==> config.mk <==
export PLATFORM = ihp-sg13g2
export DESIGN_NAME = result_unloader_flat
export DESIGN_NICKNAME = d
export VERILOG_FILES = /design/src/rtl/result_unloader_if.sv /design/src/rtl/result_unloader.sv /design/src/flat_wrapper.sv
export SDC_FILE = /design/constraint.sdc
export NUM_CORES = 1
export LEC_CHECK = 0
export BUFFER_PORTS_ARGS = -buffer_cell sg13g2_buf_2
export CORE_ASPECT_RATIO = 1.1
export CORE_UTILIZATION = 25
export DETAILED_ROUTE_END_ITERATION = 8
export GPL_ROUTABILITY_DRIVEN = 0
export PLACE_DENSITY = 0.48
export REMOVE_ABC_BUFFERS = 1
export SYNTH_ARGS = -nofsm -noshare
export SYNTH_HDL_FRONTEND = slang
export SYNTH_SLANG_ARGS = --single-unit
==> constraint.sdc <==
create_clock -name clk -period 2.05 [get_ports clk]
set_input_delay 0.41 -clock clk [delete_from_list [all_inputs] [get_ports clk]]
set_output_delay 0.41 -clock clk [all_outputs]
set_load 0.01 [all_outputs]
==> src/rtl/result_unloader_if.sv <==
// result_unloader_if: SRAM read port plus output beat stream of the result unloader.
//   master (unloader): drives rd_en/rd_addr, consumes rd_data;
//                      drives out_data/out_valid/out_last/out_index, consumes out_ready.
//   slave  (SRAM + host/file-writer side): the mirror image.
interface result_unloader_if #(
  parameter int Addr_Width = 4,
  parameter int Beat_Width = 16
);
  logic                  rd_en;
  logic [Addr_Width-1:0] rd_addr;
  logic [Beat_Width-1:0] rd_data;
  logic [Beat_Width-1:0] out_data;
  logic                  out_valid;
  logic                  out_ready;
  logic                  out_last;
  logic [Addr_Width-1:0] out_index;

  modport master (
    output rd_en, rd_addr, out_data, out_valid, out_last, out_index,
    input  rd_data, out_ready
  );
  modport slave (
    input  rd_en, rd_addr, out_data, out_valid, out_last, out_index,
    output rd_data, out_ready
  );
endinterface

==> src/rtl/result_unloader.sv <==
// result_unloader: drains the dot-product output SRAM after computation and
// streams it to the host with valid/ready flow control.
//   clk            single clock, rising edge
//   Unload_reset_n async active-low reset
//   start          one-cycle unload request, sampled only in IDLE
//   busy / done    busy while unloading; done pulses one cycle after the last beat
//   bus            result_unloader_if.master: SRAM read port + output stream
// Reads are issued against a 2-entry credit (buffer occupancy + read in flight),
// so the buffer cannot overflow and beats are never dropped or duplicated.
// The SRAM word addressed by the registered rd_en/rd_addr is captured on the
// edge that closes that cycle, so only the read currently on rd_en is in flight.

// One lane (Data_Width_Out bits) of the 2-entry beat buffer.
module result_unloader_lane #(
  parameter int DW = 16
) (
  input  logic          clk,
  input  logic          rst_n,
  input  logic          push,
  input  logic          wsel,
  input  logic          rsel,
  input  logic [DW-1:0] din,
  output logic [DW-1:0] dout
);
  logic [1:0][DW-1:0] mem_q;

  always_ff @(posedge clk or negedge rst_n) begin
    if (!rst_n)    mem_q       <= '0;
    else if (push) mem_q[wsel] <= din;
  end

  assign dout = mem_q[rsel];
endmodule

module result_unloader #(
  parameter int Addr_Width     = 4,
  parameter int Ram_Depth      = 1 << Addr_Width,
  parameter int Para_Deg       = 1,
  parameter int Data_Width_Out = 16,
  parameter int Num_Beats      = Ram_Depth / Para_Deg
) (
  input  logic               clk,
  input  logic               Unload_reset_n,
  input  logic               start,
  output logic               busy,
  output logic               done,
  result_unloader_if.master  bus
);
  localparam int                    CW       = Addr_Width + 1;
  localparam logic [CW-1:0]         NB       = CW'(Num_Beats);
  localparam logic [Addr_Width-1:0] LAST_IDX = Addr_Width'(Num_Beats - 1);

  typedef enum logic [1:0] {S_IDLE, S_RUN, S_DONE} state_e;

  state_e                state_q, state_d;
  logic                  busy_q, busy_d;
  logic                  done_q, done_d;
  logic                  rd_en_q, rd_en_d;
  logic [Addr_Width-1:0] rd_addr_q, rd_addr_d;
  logic [CW-1:0]         issued_q, issued_d;

  // beat buffer bookkeeping
  logic [1:0]                  cnt_q;
  logic                        wr_ptr_q, rd_ptr_q;
  logic [1:0][Addr_Width-1:0]  idx_q;
  logic                        push, pop;
  logic [2:0]                  occ_next;

  logic [Para_Deg-1:0][Data_Width_Out-1:0] rd_lanes, head_lanes;

  assign push          = rd_en_q;
  assign bus.out_valid = (cnt_q != 2'd0);
  assign pop           = bus.out_valid && bus.out_ready;
  // Occupancy after this edge, counting the read on rd_en now as already landed.
  assign occ_next      = {1'b0, cnt_q} + {2'b00, rd_en_q} - {2'b00, pop};

  assign bus.out_index = idx_q[rd_ptr_q];
  assign bus.out_last  = bus.out_valid && (bus.out_index == LAST_IDX);
  assign bus.rd_en     = rd_en_q;
  assign bus.rd_addr   = rd_addr_q;
  assign busy          = busy_q;
  assign done          = done_q;

  assign rd_lanes      = bus.rd_data;
  assign bus.out_data  = head_lanes;

  for (genvar k = 0; k < Para_Deg; k++) begin : g_lane
    result_unloader_lane #(.DW(Data_Width_Out)) u_lane (
      .clk  (clk),
      .rst_n(Unload_reset_n),
      .push (push),
      .wsel (wr_ptr_q),
      .rsel (rd_ptr_q),
      .din  (rd_lanes[k]),
      .dout (head_lanes[k])
    );
  end

  always_comb begin
    state_d   = state_q;
    busy_d    = busy_q;
    done_d    = 1'b0;
    rd_en_d   = 1'b0;
    rd_addr_d = rd_addr_q;
    issued_d  = issued_q;
    unique case (state_q)
      S_IDLE: begin
        if (start) begin
          // buffer is empty here, so the first read goes out immediately
          state_d   = S_RUN;
          busy_d    = 1'b1;
          rd_en_d   = 1'b1;
          rd_addr_d = '0;
          issued_d  = CW'(1);
        end
      end
      S_RUN: begin
        if (issued_q < NB && occ_next < 3'd2) begin
          rd_en_d   = 1'b1;
          rd_addr_d = issued_q[Addr_Width-1:0];
          issued_d  = issued_q + CW'(1);
        end
        if (pop && bus.out_last) begin
          state_d = S_DONE;
          busy_d  = 1'b0;
          done_d  = 1'b1;
        end
      end
      S_DONE:  state_d = S_IDLE;
      default: state_d = S_IDLE;
    endcase
  end

  always_ff @(posedge clk or negedge Unload_reset_n) begin
    if (!Unload_reset_n) begin
      state_q   <= S_IDLE;
      busy_q    <= 1'b0;
      done_q    <= 1'b0;
      rd_en_q   <= 1'b0;
      rd_addr_q <= '0;
      issued_q  <= '0;
    end else begin
      state_q   <= state_d;
      busy_q    <= busy_d;
      done_q    <= done_d;
      rd_en_q   <= rd_en_d;
      rd_addr_q <= rd_addr_d;
      issued_q  <= issued_d;
    end
  end

  // Push and pop may coincide; when full, the write lands in the slot being popped.
  always_ff @(posedge clk or negedge Unload_reset_n) begin
    if (!Unload_reset_n) begin
      cnt_q    <= '0;
      wr_ptr_q <= 1'b0;
      rd_ptr_q <= 1'b0;
      idx_q    <= '0;
    end else begin
      cnt_q <= occ_next[1:0];
      if (push) begin
        idx_q[wr_ptr_q] <= rd_addr_q;
        wr_ptr_q        <= ~wr_ptr_q;
      end
      if (pop) rd_ptr_q <= ~rd_ptr_q;
    end
  end
endmodule

==> src/flat_wrapper.sv <==
// flat-port wrapper written by rule: the top's interface ports become plain ports
module result_unloader_flat 
#(
  parameter int Addr_Width     = 4,
  parameter int Ram_Depth      = 1 << Addr_Width,
  parameter int Para_Deg       = 1,
  parameter int Data_Width_Out = 16,
  parameter int Num_Beats      = Ram_Depth / Para_Deg
)
  (clk, Unload_reset_n, start, busy, done, bus_rd_en, bus_rd_addr, bus_out_data, bus_out_valid, bus_out_last, bus_out_index, bus_rd_data, bus_out_ready);
  result_unloader_if #(.Addr_Width(Addr_Width), .Beat_Width(16)) bus_i ();
  input  logic clk;
  input  logic Unload_reset_n;
  input  logic start;
  output logic busy;
  output logic done;
  output wire logic [$bits(bus_i.rd_en)-1:0] bus_rd_en;
  output wire logic [$bits(bus_i.rd_addr)-1:0] bus_rd_addr;
  output wire logic [$bits(bus_i.out_data)-1:0] bus_out_data;
  output wire logic [$bits(bus_i.out_valid)-1:0] bus_out_valid;
  output wire logic [$bits(bus_i.out_last)-1:0] bus_out_last;
  output wire logic [$bits(bus_i.out_index)-1:0] bus_out_index;
  input wire logic [$bits(bus_i.rd_data)-1:0] bus_rd_data;
  input wire logic [$bits(bus_i.out_ready)-1:0] bus_out_ready;
  assign bus_rd_en = bus_i.rd_en;
  assign bus_rd_addr = bus_i.rd_addr;
  assign bus_out_data = bus_i.out_data;
  assign bus_out_valid = bus_i.out_valid;
  assign bus_out_last = bus_i.out_last;
  assign bus_out_index = bus_i.out_index;
  assign bus_i.rd_data = bus_rd_data;
  assign bus_i.out_ready = bus_out_ready;
  result_unloader #(.Addr_Width(Addr_Width), .Ram_Depth(Ram_Depth), .Para_Deg(Para_Deg), .Data_Width_Out(Data_Width_Out), .Num_Beats(Num_Beats)) u_core (.clk(clk), .Unload_reset_n(Unload_reset_n), .start(start), .busy(busy), .done(done), .bus(bus_i));
endmodule
==> results of run 1 <==
-- Yosys cell counts --
| master | instances |
|---|---|
| sg13g2_mux2_1 | 60 |
| sg13g2_dfrbpq_1 | 58 |
| sg13g2_inv_1 | 9 |
| sg13g2_nor2_1 | 9 |
| sg13g2_o21ai_1 | 9 |
| sg13g2_nand2_1 | 7 |
| sg13g2_nor2b_1 | 5 |
| sg13g2_a21oi_1 | 4 |
| sg13g2_buf_1 | 4 |
| sg13g2_a22oi_1 | 3 |
| sg13g2_and2_1 | 3 |
| sg13g2_nand3_1 | 3 |
| sg13g2_or2_1 | 3 |
| sg13g2_a21o_1 | 2 |
| sg13g2_buf_2 | 2 |
| sg13g2_xnor2_1 | 2 |
| sg13g2_a21oi_2 | 1 |
| sg13g2_a221oi_1 | 1 |
| sg13g2_and3_1 | 1 |
| sg13g2_and4_1 | 1 |
| sg13g2_buf_4 | 1 |
| sg13g2_mux2_2 | 1 |
| sg13g2_nand2_2 | 1 |
| sg13g2_nand2b_1 | 1 |
| sg13g2_nor2b_2 | 1 |
| sg13g2_nor3_1 | 1 |
| sg13g2_nor3_2 | 1 |
| sg13g2_xor2_1 | 1 |
-- worst max-delay path, cell delays in order (launching register included) --
cell and delay [ns]:
sg13g2_dfrbpq_1 0.22, sg13g2_buf_1 0.20, sg13g2_nor2b_1 0.13, sg13g2_a22oi_1 0.15
sg13g2_nor2_1 0.09, sg13g2_buf_2 0.10
-- how the worst max path moves through the flow --
stage	startpoint	to	slack (ns)
after floorplan	u_core.bus.rd_en$_DFF_PN0_	u_core.g_lane[0].u_lane.mem_q[0]$_DFFE_PN0P_	0.70
after global placement	u_core.bus.rd_en$_DFF_PN0_	u_core.g_lane[0].u_lane.mem_q[4]$_DFFE_PN0P_	0.74
after detailed placement	u_core.rd_ptr_q$_DFFE_PN0P_	bus_out_last	0.72
after CTS	u_core.rd_ptr_q$_DFFE_PN0P_	bus_out_last	0.41
after global routing	u_core.rd_ptr_q$_DFFE_PN0P_	bus_out_last	0.30
final	u_core.rd_ptr_q$_DFFE_PN0P_	bus_out_last	0.46
-- layout make-up --
class                           instances  area share, %
Timing Repair Buffer                   67           9.72
Clock inverter                          6          0.550
Multi-Input combinational cell        121           28.4
Sequential cell                        58           47.9
Clock buffer                           17           12.6
Inverter                                9          0.825
-- metrics by stage --
| stage | worst slack [ns] | std cells |
|---|---|---|
| 2_1_floorplan | 0.699 | 188 |
| 3_3_place_gp | 0.744 | 255 |
| 3_5_place_dp | 0.718 | 255 |
| 4_1_cts | 0.407 | 278 |
| 5_1_grt | 0.304 | 278 |
| 6_report | 0.464 | 278 |
-- power groups by stage --
stage                     clock network [mW]  registers [mW]  logic [mW]
after global placement                     0            2.56        1.55
after global routing                    1.68            2.60        1.68
after CTS                               1.63            2.55        1.55
after detailed placement                   0            2.56        1.54
final                                   1.60            2.54        1.50
after floorplan                            0            2.53        1.02
-- flip-flops by register name, summed over array words and instances (netlist names), 2 cells and up --
register	count
u_core.idx_q	8
u_core.g_lane.u_lane.mem_q	32
u_core.cnt_q	2
u_core.bus.rd_addr	4
u_core.issued_q	5
u_core.state_q	2
-- logic make-up after synthesis --
logic type | after synthesis
mux | 61
flops | 58
compound gates | 20
xor+xnor | 3
buf+inv | 16
simple gates | 37
-- per-layer routing --
| layer | share of wire, % | wire length [µm] |
|---|---|---|
| Metal2 | 54 | 4420 |
| Metal3 | 45 | 3700 |
| Metal4 | 0.33 | 27 |
| Metal5 | 0 | 0 |
==> flow_metrics.tcl, run 1 <==
set metrics [dict create \
    drcViolationCount 0 \
    post-synth-top-area-fraction_pct 61.3 \
    crit_path_start_kind "flop" \
    worst-slew-pin-transition_ns 0.448 \
    p_sw_share_pct 22.5 \
    reg2regPathDepth 3 \
    grt.overflow.total 0 \
    reg2reg_setup_slack_ns 0.80 \
    relSlewSlack_pct 82.2 \
    area.sequential_um2 2840 \
    placement.io_buffers 48 \
    global_route.usage.metal4_pct 0 \
    fp.coreArea_um2 18100 \
    p_int_mw 4.37 \
    row_count 37 \
    die_area_um2 29300 \
    area_delta_synth_final_pct 28.0 \
    layout.cell_area.non_filler_um2 5930 \
    first_global_vias 1889 \
    boundaryPins 49 \
    hold_slack_ns 0.279 \
    dr.pass1.iters 4 \
    layout.nets 294 \
    failing_checks "max-fanout violations" \
    fin_tns_setup_ns 0 \
    comb_power_share_pct 26.7 \
    power.ir.vdd_worst_uv 4960 \
    worstReg2RegEnd "u_core.g_lane[0].u_lane.mem_q[11]$_DFFE_PN0P_" \
    yosysWarnings 1 \
    cts-resized-gates 0 \
    groute.layer.metal3.usage_pct 6.92 \
    rsz0062_at_grt "no" \
    synthTopCellsByArea "sg13g2_dfrbpq_1 (61%), sg13g2_mux2_1 (23%), sg13g2_o21ai_1 (1.8%)" \
    metal2_resource_use_gr_pct 9.70 \
    number_of_cts_inserted_buffers 17 \
    post-cts-setup-buffer-count 0 \
    critical_path_arrival_ns 1.18 \
    synth_compound_gate_area_share_pct 4.42 \
    reg2reg_launch_point "u_core.bus.rd_en$_DFF_PN0_" \
    synth_largest_area_cell "sg13g2_dfrbpq_1" \
    grt-busiest-layer "Metal2" \
    period_share_pct 77.3 \
    netlist_instances 195 \
    mostFrequentLayoutCells "sg13g2_mux2_1 (60), sg13g2_dfrbpq_1 (58), sg13g2_buf_2 (50)" \
    drtIter0Drc 92 \
    numClockSinks 58 \
    synth_seq_cells 58 \
    dp.final_hpwl_um 6190 \
    synthMuxAreaShare_pct 23.9 \
    n_antenna_cell 0 \
    cts.root.buffer_cell "sg13g2_buf_8" \
    n_tap_cell 0 \
    holdCritPathClass "flop to flop" \
    first_pass_grt_wire_length_um 12800 \
    buffer_depth_of_the_longest_clock_path 2 \
    crit_path_end_kind "output pin" \
    routed_via_density 5.90 \
    post_synth_instance_area_um2 4640 \
    post_synth.cell_area_avg_um2 23.8 \
    clock_skew_ns 0.00288 \
    clkPwrFrac_pct 28.3 \
    leakagePower_nw 805 \
    path_max_fanout 8 \
    die_h_um 178 \
    pwr_density_cell_nw_per_um2 951 \
    initial_core_util_pct 25.6 \
    grt_start_max_net_pins 17 \
    clk_latency_ns 0.29 \
    drt_wl_total_um 8150 \
    setup_viol 0 \
    crit_path_kind "flop to output pin" \
    achievable-frequency_mhz 631 \
    die_width_um 165 \
    run_status "finished with violations" \
    grt_antenna_before_repair 0 \
    clock_tree_from_tritoncts "built" \
    fillCellCount 1177 \
    yosys.area_share.simple_pct 7.08 \
    reported_net_switching_power_mw 1.27 \
    hold_viol 0 \
    power.total_mw 5.65 \
    synth-xor-area-share_pct 0.939 \
    most_common_library_cell_in_the_layout_ignoring_fill_and_taps "sg13g2_mux2_1" \
    final_antenna_net_count 0 \
    clock_transition_at_the_registers_of_the_reported_paths_ns 0.03 \
    final_core_utilization_pct 32.7 \
    synth_seq_area_share_pct 61.3 \
    cts_max_level 4 \
    min_from "u_core.wr_ptr_q$_DFFE_PN0P_" \
    ys_types 28 \
    whs_path_depth 1 \
    drv_cap 0 \
    cts-hold-fix-buffers 0 \
    drive_gt1_share_pct 25.9 \
    multi_input_comb_area_um2 1690 \
    layout_min_cycle_time_ns 1.59 \
    timing_max_transition_violations_final 0 \
    grt_util_all_layers_pct 4.09 \
    fanout_violations 1 \
    synth_comb_area_leader "multiplexers" \
    power.share.sequential_pct 45.1 \
    worstHoldEndpoint "u_core.wr_ptr_q$_DFFE_PN0P_" \
    crit_required_ns 1.64 \
    post_dp_cell_area_um2 5150 \
    vias 1639 \
    wl_per_cell_um 29.3 \
]
No activity file was read; power rests on OpenSTA's default activity.
==> run 2, diff against run 1 <==
==> constraint.sdc (replaced) <==
create_clock -name clk -period 1.62 [get_ports clk]
set_input_delay 0.324 -clock clk [delete_from_list [all_inputs] [get_ports clk]]
set_output_delay 0.324 -clock clk [all_outputs]
set_load 0.01 [all_outputs]
==> flow_metrics.tcl, run 2 (synthesized netlist as in run 1, its figures left out) <==
set metrics [dict create \
    clk_latency_ns 0.29 \
    drtIter0Drc 37 \
    clkPwrFrac_pct 28.3 \
    initial_core_util_pct 25.6 \
    die_width_um 165 \
    n_tap_cell 0 \
    worst-slew-pin-transition_ns 0.310 \
    crit_path_end_kind "output pin" \
    layout.nets 296 \
    grt_util_all_layers_pct 4.16 \
    grt.overflow.total 0 \
    leakagePower_nw 806 \
    critical_path.top_delay_family "buffers and inverters" \
    fp.coreArea_um2 18100 \
    reg2reg_setup_slack_ns 0.46 \
    drt_wl_total_um 8210 \
    wl_per_cell_um 29.3 \
    fillCellCount 1164 \
    routed_via_density 5.82 \
    most_common_library_cell_in_the_layout_ignoring_fill_and_taps "sg13g2_mux2_1" \
    setup_viol 0 \
    max_reg_flops 32 \
    dp_cells 257 \
    fin_tns_setup_ns 0 \
    post-cts-setup-buffer-count 0 \
    grt_start_max_net_pins 17 \
    worst_slack_setup_final_ns 0.227 \
    row_count 37 \
    die_h_um 178 \
    power.ir.vdd_worst_uv 13100 \
    p_sw_share_pct 22.5 \
    die_area_um2 29300 \
    crit_path_cell_trace "buf_1 > mux2_1 > buf_2" \
    number_of_cts_inserted_buffers 17 \
    pre_cts_setup_slack_ns 0.425 \
    reported_net_switching_power_mw 1.61 \
    max_stage_delay_ns 0.24 \
    boundaryPins 49 \
    numClockSinks 58 \
    reg2reg_launch_point "u_core.bus.rd_en$_DFF_PN0_" \
    final_antenna_net_count 0 \
    path_max_fanout 7 \
    layoutNonFillerInstCount 280 \
    area.sequential_um2 2840 \
    rsz0062_at_grt "no" \
    timing_max_transition_violations_final 0 \
    buffer_depth_of_the_longest_clock_path 2 \
    placement.io_buffers 48 \
    cts.root.buffer_cell "sg13g2_buf_8" \
    cts-resized-gates 0 \
    vias 1630 \
    clock_transition_at_the_registers_of_the_reported_paths_ns 0.03 \
    failing_checks "max-fanout violations" \
    comb_power_share_pct 26.7 \
    period_share_pct 86.0 \
    cts_max_level 4 \
    cts-hold-fix-buffers 0 \
    reg2regPathDepth 6 \
    holdCritPathClass "primary input to asynchronous set/reset pin" \
    layout_min_cycle_time_ns 1.39 \
    crit_buf_inv 2 \
    drcViolationCount 0 \
    clock_tree_from_tritoncts "built" \
    drv_cap 0 \
    worstReg2RegEnd "u_core.issued_q[1]$_DFFE_PN0P_" \
    hold_viol 0 \
    first_global_vias 1896 \
    first_pass_grt_wire_length_um 12900 \
    grt_antenna_before_repair 0 \
    max_flop_register "u_core.g_lane.u_lane.mem_q" \
    mostFrequentLayoutCells "sg13g2_mux2_1 (60), sg13g2_dfrbpq_1 (58), sg13g2_buf_2 (51)" \
    critical_path_arrival_ns 1.07 \
    achievable-frequency_mhz 718 \
    relSlewSlack_pct 87.6 \
    n_antenna_cell 0 \
    dr.pass1.iters 3 \
    pwr_density_cell_nw_per_um2 1200 \
    timing.critical_path.slowest_stage_cell "sg13g2_dfrbpq_1" \
    hold_slack_ns 0.229 \
    fanout_violations 1 \
    power.share.sequential_pct 45.0 \
    drive_gt1_share_pct 26.1 \
    run_status "finished with violations" \
    crit_path_kind "flop to output pin" \
    multi_input_comb_area_um2 1690 \
    reg_top3 "u_core.g_lane.u_lane.mem_q: 32 flops, u_core.idx_q: 8 flops, u_core.issued_q: 5 flops" \
    p_int_mw 5.54 \
    area_delta_synth_final_pct 28.3 \
    crit_path_start_kind "flop" \
    clock_skew_ns 0.00349 \
    crit_required_ns 1.30 \
    final_core_utilization_pct 32.8 \
    dp.final_hpwl_um 6250 \
]
## run 2: worst register-to-register path, stage delays in order, from the launching register on
cell and delay, ns:
sg13g2_dfrbpq_1 0.27, sg13g2_nor2b_2 0.18, sg13g2_nor3_2 0.06, sg13g2_o21ai_1 0.12
sg13g2_buf_1 0.19, sg13g2_or2_1 0.13, sg13g2_a22oi_1 0.08
## run 2: area by class of cell
cell class                 instances  area share, %
sequential                        58           47.7
multi-input combinational        121           28.3
clock buffer                      17           12.6
timing repair buffer              69           9.97
inverter                           9          0.823
clock inverter                     6          0.549
## run 2: how the worst max path moves through the flow
stage	startpoint	to	slack, ns	cells past startpoint
floorplan	u_core.bus.rd_en$_DFF_PN0_	u_core.g_lane[0].u_lane.mem_q[0]$_DFFE_PN0P_	0.27	2
global route	u_core.rd_ptr_q$_DFFE_PN0P_	bus_out_data[0]	0.10	3
global placement	bus_out_ready	u_core.bus.rd_addr[3]$_DFFE_PN0P_	0.43	6
CTS	u_core.rd_ptr_q$_DFFE_PN0P_	bus_out_data[0]	0.18	3
finish	u_core.rd_ptr_q$_DFFE_PN0P_	bus_out_data[0]	0.23	3
detailed placement	bus_out_ready	u_core.issued_q[1]$_DFFE_PN0P_	0.42	7
## run 2: per-stage QoR
| step | power, mW | area, µm² |
|---|---|---|
| floorplan | 4.49 | 4580 |
| global placement | 5.20 | 5170 |
| detailed placement | 5.20 | 5170 |
| CTS | 7.27 | 5950 |
| global route | 7.56 | 5950 |
| finish | 7.15 | 5950 |
## run 2: power by group through the flow
stage / combinational [mW] / sequential [mW] / clock, mW
after global routing: 2.13 / 3.30 / 2.13
final: 1.91 / 3.22 / 2.02
after detailed placement: 1.95 / 3.25 / 0
after global placement: 1.96 / 3.24 / 0
after CTS: 1.98 / 3.24 / 2.06
after floorplan: 1.29 / 3.20 / 0
## run 2: per-layer routing
metal   wire length, µm  track usage, %
Metal4               23               0
Metal2             4270            9.56
Metal5                0               0
Metal3             3920            7.27
==> run 3, diff against run 2 <==
--- a/config.mk
+++ b/config.mk
@@ -10,7 +10,7 @@
 export CORE_UTILIZATION = 25
 export DETAILED_ROUTE_END_ITERATION = 8
 export GPL_ROUTABILITY_DRIVEN = 0
-export PLACE_DENSITY = 0.48
+export PLACE_DENSITY = 0.4
 export REMOVE_ABC_BUFFERS = 1
 export SYNTH_ARGS = -nofsm -noshare
 export SYNTH_HDL_FRONTEND = slang
==> flow_metrics.tcl, run 3 (synthesized netlist as in run 1, its figures left out) <==
set metrics [dict create \
    drive_gt1_share_pct 25.6 \
    drv_cap 0 \
    clock_transition_at_the_registers_of_the_reported_paths_ns 0.03 \
    cts_max_level 4 \
    max_reg_flops 32 \
    cts-resized-gates 0 \
    dp.final_hpwl_um 6410 \
    power.total_mw 7.17 \
    n_antenna_cell 0 \
    fp.coreArea_um2 18100 \
    drtIter0Drc 35 \
    dr_wl_metal3_um 4140 \
    period_share_pct 83.3 \
    path_max_fanout 6 \
    cts.root.buffer_cell "sg13g2_buf_8" \
    grt_start_max_net_pins 17 \
    numClockSinks 58 \
    layoutNonFillerInstCount 281 \
    fanout_violations 1 \
    die_h_um 178 \
    setup_viol 0 \
    first_pass_grt_wire_length_um 13100 \
    grt_util_all_layers_pct 4.20 \
    clock_tree_from_tritoncts "built" \
    crit_path_start_kind "flop" \
    layout_min_cycle_time_ns 1.35 \
    dr.pass1.iters 4 \
    routed_via_density 5.85 \
    relSlewSlack_pct 89.0 \
    hold_slack_ns 0.236 \
    area_delta_synth_final_pct 28.4 \
    wl_per_cell_um 30.1 \
    pwr_density_cell_nw_per_um2 1200 \
    most_common_library_cell_in_the_layout_ignoring_fill_and_taps "sg13g2_mux2_1" \
    first_global_vias 1904 \
    placement.io_buffers 48 \
    highest_layer "Metal3" \
    worst-slew-pin-transition_ns 0.277 \
    max_flop_register "u_core.g_lane.u_lane.mem_q" \
    layout.cell_area.non_filler_um2 5960 \
    n_tap_cell 0 \
    boundaryPins 49 \
    timing_max_transition_violations_final 0 \
    holdCritPathClass "primary input to flop" \
    critical_path_arrival_ns 1.02 \
    fin_tns_setup_ns 0 \
    wl_metal2_um 4320 \
    die_width_um 165 \
    post-cts-setup-buffer-count 0 \
    layout.nets 297 \
    post_dp_cell_area_um2 5170 \
    grt_antenna_before_repair 0 \
    vias 1644 \
    grt.overflow.total 0 \
    power.ir.vdd_worst_uv 9330 \
    rsz0062_at_grt "no" \
    wl_metal4_um 0 \
    dp_cells 258 \
    final_antenna_net_count 0 \
    initial_core_util_pct 25.6 \
    drcViolationCount 0 \
    achievable-frequency_mhz 741 \
    crit_required_ns 1.30 \
    crit_path_end_kind "output pin" \
    failing_checks "max-fanout violations" \
    clock_skew_ns 0.00631 \
    buffer_depth_of_the_longest_clock_path 2 \
    cts-hold-fix-buffers 0 \
    leakagePower_nw 806 \
    reg_top3 "u_core.g_lane.u_lane.mem_q: 32 flops, u_core.idx_q: 8 flops, u_core.issued_q: 5 flops" \
    clk_latency_ns 0.29 \
    row_count 37 \
    drt_wl_total_um 8460 \
    die_area_um2 29300 \
    hold_viol 0 \
    number_of_cts_inserted_buffers 17 \
    run_status "finished with violations" \
    crit_path_kind "flop to output pin" \
    mostFrequentLayoutCells "sg13g2_mux2_1 (60), sg13g2_dfrbpq_1 (58), sg13g2_buf_2 (50)" \
]
==> run 3: changes by cell type in the layout (fill, tap and decap cells not counted) <==
cell          change
sg13g2_buf_2      -1
sg13g2_buf_1      +2
==> run 3: stage by stage <==
stage	worst slack [ns]	util [%]
finish	0.271	32.9
global route	0.174	32.9
CTS	0.226	32.9
detailed placement	0.425	28.5
global placement	0.429	28.5
floorplan	0.269	-
==> run 3: layout make-up <==
type | instances | area (µm²)
Timing Repair Buffer | 70 | 599
Sequential cell | 58 | 2840
Inverter | 9 | 49.0
Clock buffer | 17 | 749
Clock inverter | 6 | 32.7
Multi-Input combinational cell | 121 | 1690
Fill cell | 1160 | 12200
==> run 3: worst max-delay path, cell delays in order, from the launching register on <==
cell             delay, ns
sg13g2_dfrbpq_1       0.24
sg13g2_buf_1          0.21
sg13g2_mux2_1         0.21
sg13g2_buf_2          0.09
==> run 3: final timing paths <==
check                           cells after the start  slack, ns                        start                                            end
worst max-delay path                                3       0.27  u_core.rd_ptr_q$_DFFE_PN0P_                                bus_out_data[9]
worst max register to register                      5       0.48   u_core.bus.rd_en$_DFF_PN0_              u_core.bus.rd_addr[3]$_DFFE_PN0P_
max in group asynchronous                           3       0.94               Unload_reset_n   u_core.g_lane[0].u_lane.mem_q[5]$_DFFE_PN0P_
min in group asynchronous                           2       0.34               Unload_reset_n              u_core.bus.rd_addr[2]$_DFFE_PN0P_
worst min-delay path                                2       0.24              bus_rd_data[15]  u_core.g_lane[0].u_lane.mem_q[31]$_DFFE_PN0P_
worst min register to register                      1       0.28  u_core.wr_ptr_q$_DFFE_PN0P_                    u_core.wr_ptr_q$_DFFE_PN0P_
==> run 3: power breakdown <==
| part | internal [mW] | switching [mW] | total (mW) |
|---|---|---|---|
| Clock | 1.48 | 0.549 | 2.03 |
| Sequential | 2.92 | 0.289 | 3.21 |
| Combinational | 1.13 | 0.787 | 1.92 |
==> run 3: routing by layer <==
| layer | track usage (%) | up-vias |
|---|---|---|
| Metal2 | 9.45 | 741 |
| Metal3 | 7.50 | 0 |
| Metal4 | 0 | 0 |
| Metal1 | - | 903 |
| Metal5 | 0 | - |
